## config.mk

```make
export PLATFORM = ihp-sg13g2
export DESIGN_NAME = alu_arbiter
export DESIGN_NICKNAME = d
export VERILOG_FILES = /design/src/rtl/alu_arbiter.sv
export SDC_FILE = /design/constraint.sdc
export NUM_CORES = 1
export LEC_CHECK = 0
export ABC_AREA = 0
export BUFFER_PORTS_ARGS = -buffer_cell sg13g2_buf_2
export CAP_MARGIN = 0
export CORE_MARGIN = 20
export CORE_UTILIZATION = 45
export DETAILED_ROUTE_END_ITERATION = 8
export PLACE_DENSITY = 0.78
export SYNTH_ARGS = -nofsm -noshare
export SYNTH_HDL_FRONTEND = slang
export SYNTH_SLANG_ARGS = --single-unit
```

## constraint.sdc

```tcl
create_clock -name clk -period 0.9 [get_ports clk]
set_input_delay 0.18 -clock clk [delete_from_list [all_inputs] [get_ports clk]]
set_output_delay 0.18 -clock clk [all_outputs]
set_load 0.03 [all_outputs]
```

## src/rtl/alu_arbiter.sv

```systemverilog
// alu_arbiter: round-robin arbiter sharing one external ALU between two requesters
module alu_arbiter #(
  parameter int EXEC_CYCLES = 2
) (
  input  logic       clk,
  input  logic       reset_n,
  input  logic       req0,
  input  logic       req1,
  input  logic [2:0] op0,
  input  logic [2:0] op1,
  input  logic [3:0] a0,
  input  logic [3:0] b0,
  input  logic [3:0] a1,
  input  logic [3:0] b1,
  output logic       gnt0,
  output logic       gnt1,
  output logic [2:0] alu_sel,
  output logic [7:0] alu_in,
  input  logic [7:0] alu_out,
  output logic [7:0] result,
  output logic       result_id,
  output logic       done,
  output logic       err,
  output logic       busy
);
  typedef enum logic [1:0] {IDLE, EXEC, DONE} state_t;
  state_t state_q, state_d;
  logic ptr_q, ptr_d, id_q, id_d, win1, illegal;
  logic [3:0] cnt_q, cnt_d;
  logic gnt0_q, gnt0_d, gnt1_q, gnt1_d, done_q, done_d, err_q, err_d, busy_q, busy_d;
  logic result_id_q, result_id_d;
  logic [2:0] alu_sel_q, alu_sel_d;
  logic [7:0] alu_in_q, alu_in_d, result_q, result_d;
  assign win1 = req1 & (~req0 | ptr_q);
  assign illegal = &alu_sel_q[2:1];
  // alu_sel_q/alu_in_q double as the latched op and operands for the whole EXEC phase
  always_comb begin
    state_d = state_q;
    ptr_d = ptr_q;
    id_d = id_q;
    cnt_d = cnt_q;
    gnt0_d = 1'b0;
    gnt1_d = 1'b0;
    done_d = 1'b0;
    err_d = 1'b0;
    alu_sel_d = alu_sel_q;
    alu_in_d = alu_in_q;
    result_d = result_q;
    result_id_d = result_id_q;
    case (state_q)
      IDLE: if (req0 | req1) begin
        state_d = EXEC;
        id_d = win1;
        ptr_d = ~win1;
        gnt0_d = ~win1;
        gnt1_d = win1;
        alu_sel_d = win1 ? op1 : op0;
        alu_in_d = win1 ? {a1, b1} : {a0, b0};
        cnt_d = 4'(EXEC_CYCLES - 1);
      end
      EXEC: if (cnt_q == 4'd0) begin
        state_d = DONE;
        result_d = illegal ? 8'h00 : alu_out;
        result_id_d = id_q;
        done_d = 1'b1;
        err_d = illegal;
        alu_sel_d = 3'd0;
        alu_in_d = 8'h00;
      end else cnt_d = cnt_q - 4'd1;
      default: state_d = IDLE;
    endcase
    busy_d = state_d != IDLE;
  end
  always_ff @(posedge clk) begin
    if (!reset_n) begin
      state_q <= IDLE;
      ptr_q <= 1'b0;
      id_q <= 1'b0;
      cnt_q <= 4'd0;
      gnt0_q <= 1'b0;
      gnt1_q <= 1'b0;
      done_q <= 1'b0;
      err_q <= 1'b0;
      busy_q <= 1'b0;
      alu_sel_q <= 3'd0;
      alu_in_q <= 8'h00;
      result_q <= 8'h00;
      result_id_q <= 1'b0;
    end else begin
      state_q <= state_d;
      ptr_q <= ptr_d;
      id_q <= id_d;
      cnt_q <= cnt_d;
      gnt0_q <= gnt0_d;
      gnt1_q <= gnt1_d;
      done_q <= done_d;
      err_q <= err_d;
      busy_q <= busy_d;
      alu_sel_q <= alu_sel_d;
      alu_in_q <= alu_in_d;
      result_q <= result_d;
      result_id_q <= result_id_d;
    end
  end
  assign gnt0 = gnt0_q;
  assign gnt1 = gnt1_q;
  assign done = done_q;
  assign err = err_q;
  assign busy = busy_q;
  assign alu_sel = alu_sel_q;
  assign alu_in = alu_in_q;
  assign result = result_q;
  assign result_id = result_id_q;
endmodule

```

# After elaboration in Yosys (flattened, before gate mapping)
# Cells that the tools add are included.
[totals]
reg_bits = 33
in_bits = 34
output_inout_bits = 25
word_cells = 51
[op_classes]
addsub = 1
n_eq_ne = 4
mux = 16
n_bitwise = 5
reduce_logical = 12
[ops]
columns = ["cell", "n"]
rows = [
  ["8-bit two-way mux", 4],
  ["8-bit case mux with 2 select lines", 1],
  ["3-bit AND reduction", 4],
  ["3-bit two-way mux", 3],
  ["4-bit two-way mux", 2],
  ["4-bit case mux with 2 select lines", 1],
  ["2-bit AND reduction", 4],
  ["2-bit inequality test (second input constant)", 3],
  ["3-bit case mux with 2 select lines", 1],
  ["4-bit logical NOT", 1],
  ["2-bit two-way mux", 2],
  ["2-bit case mux with 2 select lines", 1],
  ["2-bit nonzero test", 2],
  ["4-bit by 1-bit subtractor with 4-bit output (second input constant)", 1],
  ["2-bit by 1-bit == test with 1-bit output (second input constant)", 1],
  ["2-bit logical NOT", 1],
  ["1-bit inverter", 2],
  ["1-bit bitwise OR", 2],
  ["1-bit bitwise AND", 1],
  ["1-bit two-way mux", 1],
]

# Longest topological paths before layout
# Gate-level depths: netlist of run 1.
[logic_depth]
word_depth = 6
depth_mapped = 5
mapped_depth_nobuf = 4

# Worst setup path before layout of run 1
# OpenSTA, ideal clock, no wires.
[synth_timing]
kind = "register to register"
startpoint = "reg cnt_q[3]"
endpoint = "reg alu_sel_q[2], in the netlist alu_sel[2]"
setup_ns = 0.119
arrival_time_ns = 0.781
t_required_ns = 0.781
setup_slack_ns = 0.000
stages_incl_launch_ff = 6
path_buffers = 1
synth_period_minus_slack_ns = 0.900
cell_sequence = "dfrbpq_1 or2_1 nor4_2 buf_8 nor3_2 a21o_1"
[synth_between]
elab_chain_cells = 3
[synth_lines]
columns = ["item", "line", "text"]
rows = [
  ["from (decl)", "29", "logic [3:0] cnt_q, cnt_d;"],
  ["from (signal assigned)", "93", "cnt_q <= cnt_d;"],
  ["4-bit logical NOT", "61", "EXEC: if (cnt_q == 4'd0) begin"],
  ["2-bit inequality test (no line)", "n/a", ""],
  ["3-bit AND reduction (no line)", "n/a", ""],
  ["to (signal assigned)", "99", "alu_sel_q <= alu_sel_d;"],
  ["to (decl)", "32", "logic [2:0] alu_sel_q, alu_sel_d;"],
]
# Every way passes these cells.
# A chain may end at the register's enable or synchronous reset.

# Worst setup path after layout of run 1
[layout_timing]
startpoint = "reg cnt_q[2]"
endpoint = "reg alu_in_q[2], in the netlist alu_in[2]"
[layout_between]
elab_chain_cells = 3
[layout_lines]
columns = ["item", "line", "text"]
rows = [
  ["4-bit logical NOT", "61", ""],
  ["2-bit inequality test (no line)", "n/a", ""],
  ["3-bit AND reduction (no line)", "n/a", ""],
  ["to (signal assigned)", "100", "alu_in_q <= alu_in_d;"],
  ["to (decl)", "33", "logic [7:0] alu_in_q, alu_in_d, result_q, result_d;"],
]
# Every way passes these cells.

==> results of run 1 <==
-- logic make-up (layout without fill, tap and decap cells) --
family          count (synthesis)  in the layout  share of synthesized area, %
simple gates                   78             78                          23.7
compound gates                 36             36                          13.2
other cells                     1             33                         0.248
buf+inv                        14            124                          3.85
flops                          33             33                          55.3
mux                             6              6                          3.72
-- sequential cells by signal, indices dropped and copies added, names as in the netlist, 2 cells and up --
signal   flops
result       8
cnt_q        4
state_q      2
alu_in       8
alu_sel      3
-- per-layer routing --
layer	GRT usage (%)	vias to the layer above
Metal1	-	859
Metal2	18.9	653
Metal5	0	-
Metal3	8.29	21
Metal4	0	0
-- report_power, final --
part           internal (mW)  total (mW)  switching [mW]
Sequential              2.13        2.17          0.0355
Clock                  0.389       0.747           0.358
Combinational          0.277       0.605           0.328
Total                   2.80        3.52           0.721
-- worst max-delay path by stage --
stage                      end  cells past startpoint
floorplan           alu_sel[2]                      5
global placement     result[4]                      5
detailed placement   result[7]                      5
CTS                  result[7]                      5
global route         alu_in[2]                      6
finish               alu_in[2]                      6
-- repair_timing --
item,in CTS,in global routing
endpoints found under the hold margin,0,0
pin swaps,23,5
gates resized for setup,4,4
setup buffers,3,4
setup endpoints to repair,25,33
-- through the flow --
stage,TNS (ns),hold WS (ns),power (mW)
3_3_place_gp,-0.819,0.283,2.75
5_1_grt,-3.33,0.117,3.68
3_5_place_dp,-1.40,0.288,2.77
4_1_cts,-0.811,0.121,3.54
2_1_floorplan,0,0.273,2.53
6_report,-1.63,0.135,3.52
-- worst max-delay path, cell delays in order, from the launching register on --
cell      delay (ns)
dfrbpq_1        0.18
or2_1           0.13
nor4_2          0.21
buf_1           0.13
nor2_2          0.04
buf_8           0.09
mux2_1          0.13
-- Yosys cell counts, types with 2 or more instances --
master,n
dfrbpq_1,33
nand3_1,21
nand2_1,20
a21oi_1,19
nor2_1,10
and2_1,8
nor2b_1,8
a221oi_1,7
inv_1,7
a21o_1,6
mux2_1,6
buf_1,4
o21ai_1,4
nand2b_1,2
-- layout by cell type (no fill, tap or decap), types with 2 or more instances in the layout --
cell type,n
buf_2,65
dfrbpq_1,33
tiehi,33
buf_1,30
nand3_1,21
nand2_1,20
a21oi_1,19
inv_1,14
buf_4,13
nor2b_1,8
nor2_1,8
and2_1,8
a221oi_1,7
a21o_1,6
mux2_1,6
o21ai_1,4
nor2_2,3
nand2b_1,2
-- cell type report --
type	count	area [um2]	share of cell area, %
tie cells	33	240	5.76
clock buffers	9	131	3.14
flip-flops and latches	33	1620	38.9
clock inverters	7	38.1	0.917
repair buffers	100	889	21.4
inverters	8	45.4	1.09
multi-input cells	120	1200	28.8
==> metrics.md, run 1 <==
| Metric | Value |
|---|---|
| Die width | 121 um |
| Layout Area Growth over Synthesis | 42.1% |
| Worst hold-check path type | in -> reg |
| Max layer used | Metal4 |
| Status | finished, violations left |
| Routability cong. | 0.498 |
| WP data required | 1.00 ns |
| CTS Buf Count | 9 |
| Number of max-cap violations | 0 |
| Share of layout cells above drive strength 1 | 28.4% |
| First-pass GRT wire length | 10,000 um |
| Pre-CTS WS | -0.127 ns |
| WL/cell | 20.4 um |
| CP Capture Type | flip-flop |
| Slew HR | 91.7% |
| Core area | 0.00606 mm2 |
| Pin count of the biggest net entering global routing | 9 |
| Initial antenna violation count | 0 |
| CTS Sinks | 33 |
| Fin. Hold Viols | 0 |
| Root Driver | buf_4 |
| FMAX | 967 MHz |
| Tap cells | 0 |
| Design area | 0.00415 mm2 |
| Mapped Cells | 168 |
| Area fraction of the dominant cell type after synthesis | 55.3% |
| Actual slew at the worst max-slew pin | 0.207 ns |
| Buffers on Ports | 58 |
| Worst reg2reg path depth | 6 |
| Crit-path max FO | 6 |
| Core Util, Final | 68.6% |
| Pwr/cell area | 847 mW/mm2 |
| Largest cells by area after synthesis | dfrbpq_1 55%, nand3_1 6.5%, a21oi_1 5.9% |
| DRT Pass-1 Iters | 4 |
| Post-Route WL | 6320 um |
| Minimum clock period | 1.03 ns |
| Tot GR Track Use | 6.46% |
| Worst Slack Setup Final | -0.134 ns |
| Dpl cell area | 0.00390 mm2 |
| Syn Std Cell Area | 0.00292 mm2 |
| Synth warnings | 1 |
| Synthesis-stage register bit count | 33 |
| Failing checks | negative setup slack |
| Avg Inst Size Synth | 17.4 um2 |
| Static Leakage | 139 nW |
| Dpl hpwl | 5060 um |
| Vias in the first global route | 1,625 |
| I/O pins | 59 |
| Cell total after placement | 287 |
| Hold path cells | 3 |
| Count of cell types in the netlist | 27 |
| Via count | 1,533 |
| Fin cells | 310 |
| Metal3 WL | 2250 um |
| Crit Reg-Reg Endpoint | alu_in[2] |
| Startpoint Class | flip-flop |
| Starting Density | 48.3% |
| Max-fanout violation count | 0 |
| R2R Setup Slk | -0.13 ns |
| Sequential area share after synthesis | 55.3% |
| CTS Buffer Depth | 2 |
| Worst-path clk slew | 0.04 ns |
| Arr. time, crit path | 1.13 ns |
| Max Slew Vio Count | 0 |
| Critical setup path kind | reg -> reg |
| Die area | 0.0145 mm2 |
| Via density | 4.95 |
| Grt total ovfl | 0 |
| Metal2 WL | 3930 um |
| Rows | 20 |
| Initial DRC Count | 46 |
| Die Ht | 121 um |
| Final worst path period share | 115% |
| Wire length on Metal4 | 141 um |
| Crit path from | cnt_q[2] |
| CTS tree | done |
| N_diodes | 0 |
| Top_reg_cell synth | dfrbpq_1 |
| Final antenna-violating net count | 0 |
| Post-synth top area cell | dfrbpq_1 |
| Worst reg2reg path startpoint | cnt_q[2] |
| CTS Hold Bufs | 0 |
| Hold EP | result[2] |
| HP Start | alu_out[2] |
| H-Tree Depth | 3 |
| Final setup fails | 21 |
| Peak supply drop | 6.72 mV |
| RSZ-0062 raised after global routing | true |
| DRC | 0 |
| Worst skew pair latency | 0.22 ns |
| Fin nets | 339 |
| Fill cell count | 319 |
| Skew final | 0.00667 ns |
Power figures use the tool's default switching activity.
==> inputs of run 2 (changes only) <==
--- a/config.mk
+++ b/config.mk
@@ -11,7 +11,9 @@
 export CORE_MARGIN = 20
 export CORE_UTILIZATION = 45
 export DETAILED_ROUTE_END_ITERATION = 8
+export GPL_TIMING_DRIVEN = 0
 export PLACE_DENSITY = 0.78
+export REMOVE_ABC_BUFFERS = 1
 export SYNTH_ARGS = -nofsm -noshare
 export SYNTH_HDL_FRONTEND = slang
 export SYNTH_SLANG_ARGS = --single-unit
==> run 2 against run 1 <==
Net effect: the flow still finishes with violations (negative setup slack); sequential share of layout area grew 1.6 points; via count is 3.9% lower; power decreased by 1.1%; global-route usage down 0.34 points; routed wire length is 2.9% lower; worst hold slack gained 0.0017 ns; largest cell class unchanged.
==> metrics.md, run 2 (synthesis results as in run 1) <==
| Metric | Value |
|---|---|
| Vias in the first global route | 1,514 (-6.8%) |
| Final setup fails | 16 (-24%) |
| I/O pins | 59 (unchanged) |
| Share of layout cells above drive strength 1 | 30.4% (+2.1 points) |
| Die area | 0.0145 mm2 (unchanged) |
| Fin nets | 318 (-6.2%) |
| Number of max-cap violations | 0 (unchanged) |
| CTS Buf Count | 9 (unchanged) |
| HP Start | alu_out[5] |
| CP Capture Type | flip-flop |
| Tap cells | 0 (unchanged) |
| Worst hold-check path type | in -> reg |
| First-pass GRT wire length | 9550 um (-4.9%) |
| Rows | 20 (unchanged) |
| RSZ-0062 raised after global routing | true |
| Worst-path clk slew | 0.04 ns (about the same) |
| Fill cell count | 315 (-1.3%) |
| WL/cell | 21.2 um (+4.2%) |
| Static Leakage | 150 nW (+8.2%) |
| Setup TNS | -0.696 ns (+0.937 ns) |
| CP peak stage delay | 0.22 ns (about the same) |
| Core Util, Final | 66.0% (-2.5 points) |
| DRC | 0 (unchanged) |
| Die Ht | 121 um (unchanged) |
| Sequential power share | 62.4% (+0.8 points) |
| DRT Pass-1 Iters | 4 (unchanged) |
| Grt total ovfl | 0 (unchanged) |
| Pwr/cell area | 870 mW/mm2 (+2.7%) |
| Post-Route WL | 6140 um (-2.9%) |
| Slew HR | 92.4% (+0.72 points) |
| Via count | 1,473 (-3.9%) |
| Max-fanout violation count | 0 (unchanged) |
| Worst path cell trace | nor2_1 > nor2b_2 > nor2_2 > mux2_1 |
| N_diodes | 0 (unchanged) |
| Sw Ratio | 20.6% (+0.11 points) |
| Initial antenna violation count | 0 (unchanged) |
| Hold EP | result[5] |
| Final antenna-violating net count | 0 (unchanged) |
| WP data required | 1.01 ns (about the same) |
| CTS Hold Bufs | 0 (unchanged) |
| CTS Sinks | 33 (unchanged) |
| Design area | 0.00400 mm2 (-3.7%) |
| Status | finished, violations left |
| Minimum clock period | 0.987 ns (-0.0466 ns) |
| FMAX | 1010 MHz (+4.7%) |
| Skew final | 0.00679 ns (+0.000125 ns) |
| CTS tree | done |
| Buffers on Ports | 58 (unchanged) |
| Top delay family on crit path | simple AND/OR/NAND/NOR gates |
| Most frequent cells in the layout | 63 x buf_2, 33 x tiehi, 30 x dfrbpq_1 |
| Pint | 2.76 mW (-1.2%) |
| Dpl hpwl | 4860 um (-3.9%) |
| Final worst path period share | 110% (-5.2 points) |
| Worst skew pair latency | 0.22 ns (about the same) |
| CTS Buffer Depth | 2 (unchanged) |
| NetSw | 0.718 mW (-0.53%) |
| Arr. time, crit path | 1.10 ns (-0.03 ns) |
| Failing checks | negative setup slack |
| Die width | 121 um (unchanged) |
| Crit-path max FO | 6 (unchanged) |
| Worst reg2reg path depth | 4 (-2) |
| Crit Reg-Reg Endpoint | alu_in[7] |
| Critical setup path kind | reg -> reg |
| Via density | 5.10 (+3.1%) |
| Routability cong. | 0.513 (+2.9%) |
| Hold path cells | 3 (unchanged) |
| Pre-CTS WS | -0.390 ns (-0.263 ns) |
| Most common cell after layout, fill and taps aside | buf_2 |
| R2R Setup Slk | -0.09 ns (+0.05 ns) |
| Clock share of power | 21.6% (+0.4 points) |
| Startpoint Class | flip-flop |
| Actual slew at the worst max-slew pin | 0.189 ns (-0.0179 ns) |
| Dpl cell area | 0.00370 mm2 (-5.1%) |
| Tot GR Track Use | 6.12% (-0.34 points) |
| Layout Area Growth over Synthesis | 36.8% |
| Root Driver | buf_4 |
| Slowest-stage cell, CP | nor2b_2 |
| Worst Slack Setup Final | -0.0870 ns (+0.0466 ns) |
| Core area | 0.00606 mm2 (unchanged) |
| Max Slew Vio Count | 0 (unchanged) |
| Starting Density | 48.3% (unchanged) |
| Fin cells | 289 (-6.8%) |
| Buf/Inv on CP | 0 (-2) |
| Peak supply drop | 9.52 mV (+42%) |
| Pin count of the biggest net entering global routing | 9 (unchanged) |
| H-Tree Depth | 3 (unchanged) |
| Worst reg2reg path startpoint | state_q[0] |
| Initial DRC Count | 73 (+59%) |
| Cell total after placement | 264 (-8.0%) |
| Fin. Hold Viols | 0 (unchanged) |
| Combinational share of power | 16.0% (-1.2 points) |
==> run 2: cell count changes in the layout (fill, tap and decap cells not counted), sizes merged <==
cell / delta
buf: -21
==> run 2: power by group through the flow <==
stage               clock [mW]  sequential [mW]  combinational (mW)
global placement             0             2.19               0.493
detailed placement           0             2.19               0.517
global route             0.837             2.18               0.611
finish                   0.751             2.17               0.558
floorplan                    0             2.27               0.228
CTS                      0.765             2.17               0.538
==> run 2: repair_timing <==
item / 4_1_cts / 5_1_grt
resized for setup: 12 / 5
setup buffers: 6 / 5
setup endpoints to repair: 24 / 25
pin swaps: 13 / 13
==> run 2: cell type report <==
class	instances	area (um2)	share of cell area [%]
Clock buffer	9	131	3.27
Clock inverter	7	38.1	0.952
Multi-Input combinational cell	120	1200	30.1
Timing Repair Buffer	79	720	18.0
Tie cell	33	240	5.99
Inverter	8	45.4	1.13
Sequential cell	33	1620	40.5
==> run 2: worst register-to-register path, delay by kind of cell, from the launching register on <==
family           cells  stage delay [ns]
and+or+nand+nor      3             0.52
DFF                  1             0.20
muxes                1             0.16
==> run 2: stage by stage <==
| stage | hold WS [ns] | total power, mW |
|---|---|---|
| after floorplan | 0.273 | 2.50 |
| after global placement | 0.281 | 2.68 |
| after detailed placement | 0.285 | 2.71 |
| after CTS | 0.132 | 3.47 |
| after global routing | 0.129 | 3.63 |
| final | 0.137 | 3.48 |
==> run 2: metal layers <==
layer   up-vias  track usage [%]  wire length [um]
Metal1      814                -                 -
Metal2      634             17.3              3760
Metal3       25             8.31              2300
Metal4        0                0                83
Metal5        -                0                 0
==> run 2: how the worst max path moves through the flow <==
stage / start / endpoint / slack (ns) / depth (start not counted)
floorplan: cnt_q[3] / alu_in[2] / -0.20 / 4
global placement: cnt_q[3] / alu_in[7] / -0.46 / 4
detailed placement: reset_n / alu_in[0] / -0.39 / 7
CTS: state_q[1] / alu_in[7] / -0.07 / 5
global route: state_q[1] / alu_in[7] / -0.14 / 5
finish: state_q[0] / alu_in[7] / -0.09 / 4
==> inputs of run 3 (changes only) <==
--- a/config.mk
+++ b/config.mk
@@ -14,6 +14,7 @@
 export GPL_TIMING_DRIVEN = 0
 export PLACE_DENSITY = 0.78
 export REMOVE_ABC_BUFFERS = 1
+export SETUP_SLACK_MARGIN = 0.2
 export SYNTH_ARGS = -nofsm -noshare
 export SYNTH_HDL_FRONTEND = slang
 export SYNTH_SLANG_ARGS = --single-unit
==> run 3 against run 2 <==
Net effect: first-iteration DRC count is 47% higher; register-to-register slack worse by 0.08 ns; power is 9.3% higher; fmax is 7.2% lower; sequential power is 2% higher; the flow still finishes with violations (negative setup slack); cell count is 9.7% higher; global-route usage is 0.50 points higher; clock skew hardly changed.
==> metrics.md, run 3 (synthesis results as in run 1) <==
| Metric | Value |
|---|---|
| Final antenna-violating net count | 0 (unchanged) |
| H-Tree Depth | 3 (unchanged) |
| HP Start | alu_out[7] |
| Metal2 WL | 4880 um (+30%) |
| Number of max-cap violations | 0 (unchanged) |
| WL/cell | 25.5 um (+20%) |
| NetSw | 0.818 mW (+14%) |
| Die area | 0.0145 mm2 (unchanged) |
| Slew HR | 90.4% (-2.0 points) |
| I/O pins | 59 (unchanged) |
| Status | finished, violations left |
| Max Slew Vio Count | 0 (unchanged) |
| Fin. Hold Viols | 0 (unchanged) |
| Tot GR Track Use | 6.62% (+0.50 points) |
| Critical setup path kind | reg -> reg |
| Failing checks | negative setup slack |
| Fin cells | 317 (+9.7%) |
| Sw Ratio | 21.5% (+0.87 points) |
| Final setup fails | 27 (+11) |
| Routability cong. | 0.513 (unchanged) |
| Pint | 2.99 mW (+8.1%) |
| R2R Setup Slk | -0.16 ns (-0.08 ns) |
| Pre-CTS WS | -0.390 ns (unchanged) |
| Actual slew at the worst max-slew pin | 0.240 ns (+0.0507 ns) |
| Buffers on Ports | 58 (unchanged) |
| Cell total after placement | 264 (unchanged) |
| Max layer used | Metal4 |
| Pwr/cell area | 801 mW/mm2 (-7.9%) |
| Most frequent cells in the layout | 45 x buf_2, 33 x tiehi, 30 x buf_1, 30 x buf_8, 29 x dfrbpq_2 |
| Design area | 0.00475 mm2 (+19%) |
| Combinational share of power | 21.7% (+5.7 points) |
| Initial DRC Count | 107 (+47%) |
| Sequential power share | 58.4% (-4.0 points) |
| Pin count of the biggest net entering global routing | 9 (unchanged) |
| Slowest-stage cell, CP | nor4_2 |
| Dpl hpwl | 4860 um (unchanged) |
| CTS Sinks | 33 (unchanged) |
| Skew final | 0.00707 ns (+0.000278 ns) |
| Vias in the first global route | 1,544 (+2.0%) |
| CTS Buf Count | 9 (unchanged) |
| Layout Area Growth over Synthesis | 62.5% |
| Die Ht | 121 um (unchanged) |
| Worst hold-check path type | in -> reg |
| Core area | 0.00606 mm2 (unchanged) |
| Worst reg2reg path startpoint | cnt_q[2] |
| Dpl cell area | 0.00370 mm2 (unchanged) |
| Static Leakage | 133 nW (-12%) |
| Overall power | 3.81 mW (+9.3%) |
| CTS tree | done |
| CP peak stage delay | 0.23 ns (about the same) |
| Minimum clock period | 1.06 ns (+0.0770 ns) |
| Fin nets | 346 (+8.8%) |
| WP data required | 0.99 ns (-0.02 ns) |
| Crit-path max FO | 3 (-3) |
| CTS Buffer Depth | 2 (unchanged) |
| Worst-path clk slew | 0.04 ns (about the same) |
| Die width | 121 um (unchanged) |
| Tap cells | 0 (unchanged) |
| Root Driver | buf_4 |
| Starting Density | 48.3% (unchanged) |
| Crit Reg-Reg Endpoint | result[5] |
| Hold EP | result[7] |
| Share of layout cells above drive strength 1 | 44.5% (+14 points) |
| FMAX | 940 MHz (-7.2%) |
| Wire length on Metal4 | 442 um (+430%) |
| Most common cell after layout, fill and taps aside | buf_2 |
| Peak supply drop | 8.52 mV (-10%) |
| CTS Hold Bufs | 0 (unchanged) |
| Metal3 WL | 2760 um (+20%) |
| Clock share of power | 20.0% (-1.6 points) |
| Fill cell count | 220 (-30%) |
| DRT Pass-1 Iters | 4 (unchanged) |
| Setup TNS | -3.02 ns (-2.33 ns) |
| Rows | 20 (unchanged) |
| Startpoint Class | flip-flop |
| Grt total ovfl | 0 (unchanged) |
| Max-fanout violation count | 0 (unchanged) |
| First-pass GRT wire length | 10,200 um (+6.8%) |
| Final worst path period share | 118% (+8.6 points) |
| Via count | 1,730 (+17%) |
| Worst reg2reg path depth | 6 (+2) |
| Worst skew pair latency | 0.22 ns (about the same) |
| CP Capture Type | flip-flop |
| Crit path from | cnt_q[2] |
| Via density | 5.46 (+7.1%) |
| Worst path cell trace | or2_1 > nor4_2 > buf_1 > buf_8 > nand3_1 > a21oi_1 |
| Hold path cells | 3 (unchanged) |
| Post-Route WL | 8080 um (+32%) |
| Worst Slack Setup Final | -0.164 ns (-0.0770 ns) |
| Arr. time, crit path | 1.16 ns (+0.06 ns) |
| DRC | 0 (unchanged) |
| RSZ-0062 raised after global routing | true |
| Initial antenna violation count | 0 (unchanged) |
| N_diodes | 0 (unchanged) |
-- run 3: cell count changes in the layout (fill, tap and decap cells not counted), sizes merged --
cell	previous run	this run
buf	88	116
-- run 3: per-layer routing --
metal / GRT usage (%) / vias up
Metal4: 0 / 0
Metal5: 0 / -
Metal2: 19.2 / 780
Metal3: 8.64 / 76
Metal1: - / 874
-- run 3: per-stage QoR --
step	hold slack (ns)	utilization, %
after floorplan	0.273	-
after global placement	0.281	59.7
after detailed placement	0.285	61.1
after CTS	0.134	72.2
after global routing	0.131	78.4
final	0.136	78.4
-- run 3: timing repair --
item	CTS	global route
endpoints found under the setup margin	53	58
pin swaps	33	15
setup buffers	11	26
resized for setup	84	38
-- run 3: power by group through the flow --
stage / combinational [mW] / clock, mW / sequential (mW)
global placement: 0.493 / 0 / 2.19
CTS: 0.675 / 0.765 / 2.21
floorplan: 0.228 / 0 / 2.27
global route: 0.878 / 0.842 / 2.23
finish: 0.824 / 0.759 / 2.22
detailed placement: 0.517 / 0 / 2.19
-- run 3: critical path, delay by kind of cell, from the launching register on --
| kind | cells | cell delay [ns] |
|---|---|---|
| AND/OR/NAND/NOR | 3 | 0.41 |
| buffers and inverters | 2 | 0.24 |
| flip-flops | 1 | 0.20 |
| AO/OA/AOI/OAI | 1 | 0.08 |
-- run 3: final cells by class --
class	count	area, um2	area share (%)
multi-input cells	120	1270	26.7
repair buffers	107	1360	28.7
inverters	8	45.4	0.955
clock buffers	9	131	2.75
clock inverters	7	38.1	0.802
flip-flops and latches	33	1670	35.1
tie cells	33	240	5.04
-- run 3: worst max-delay path by stage --
stage / cells past startpoint / endpoint / slack, ns
after floorplan: 4 / alu_in[2] / -0.20
after global placement: 4 / alu_in[7] / -0.46
after detailed placement: 7 / alu_in[0] / -0.39
after CTS: 4 / alu_in[7] / -0.06
after global routing: 6 / result[3] / -0.24
final: 6 / result[5] / -0.16
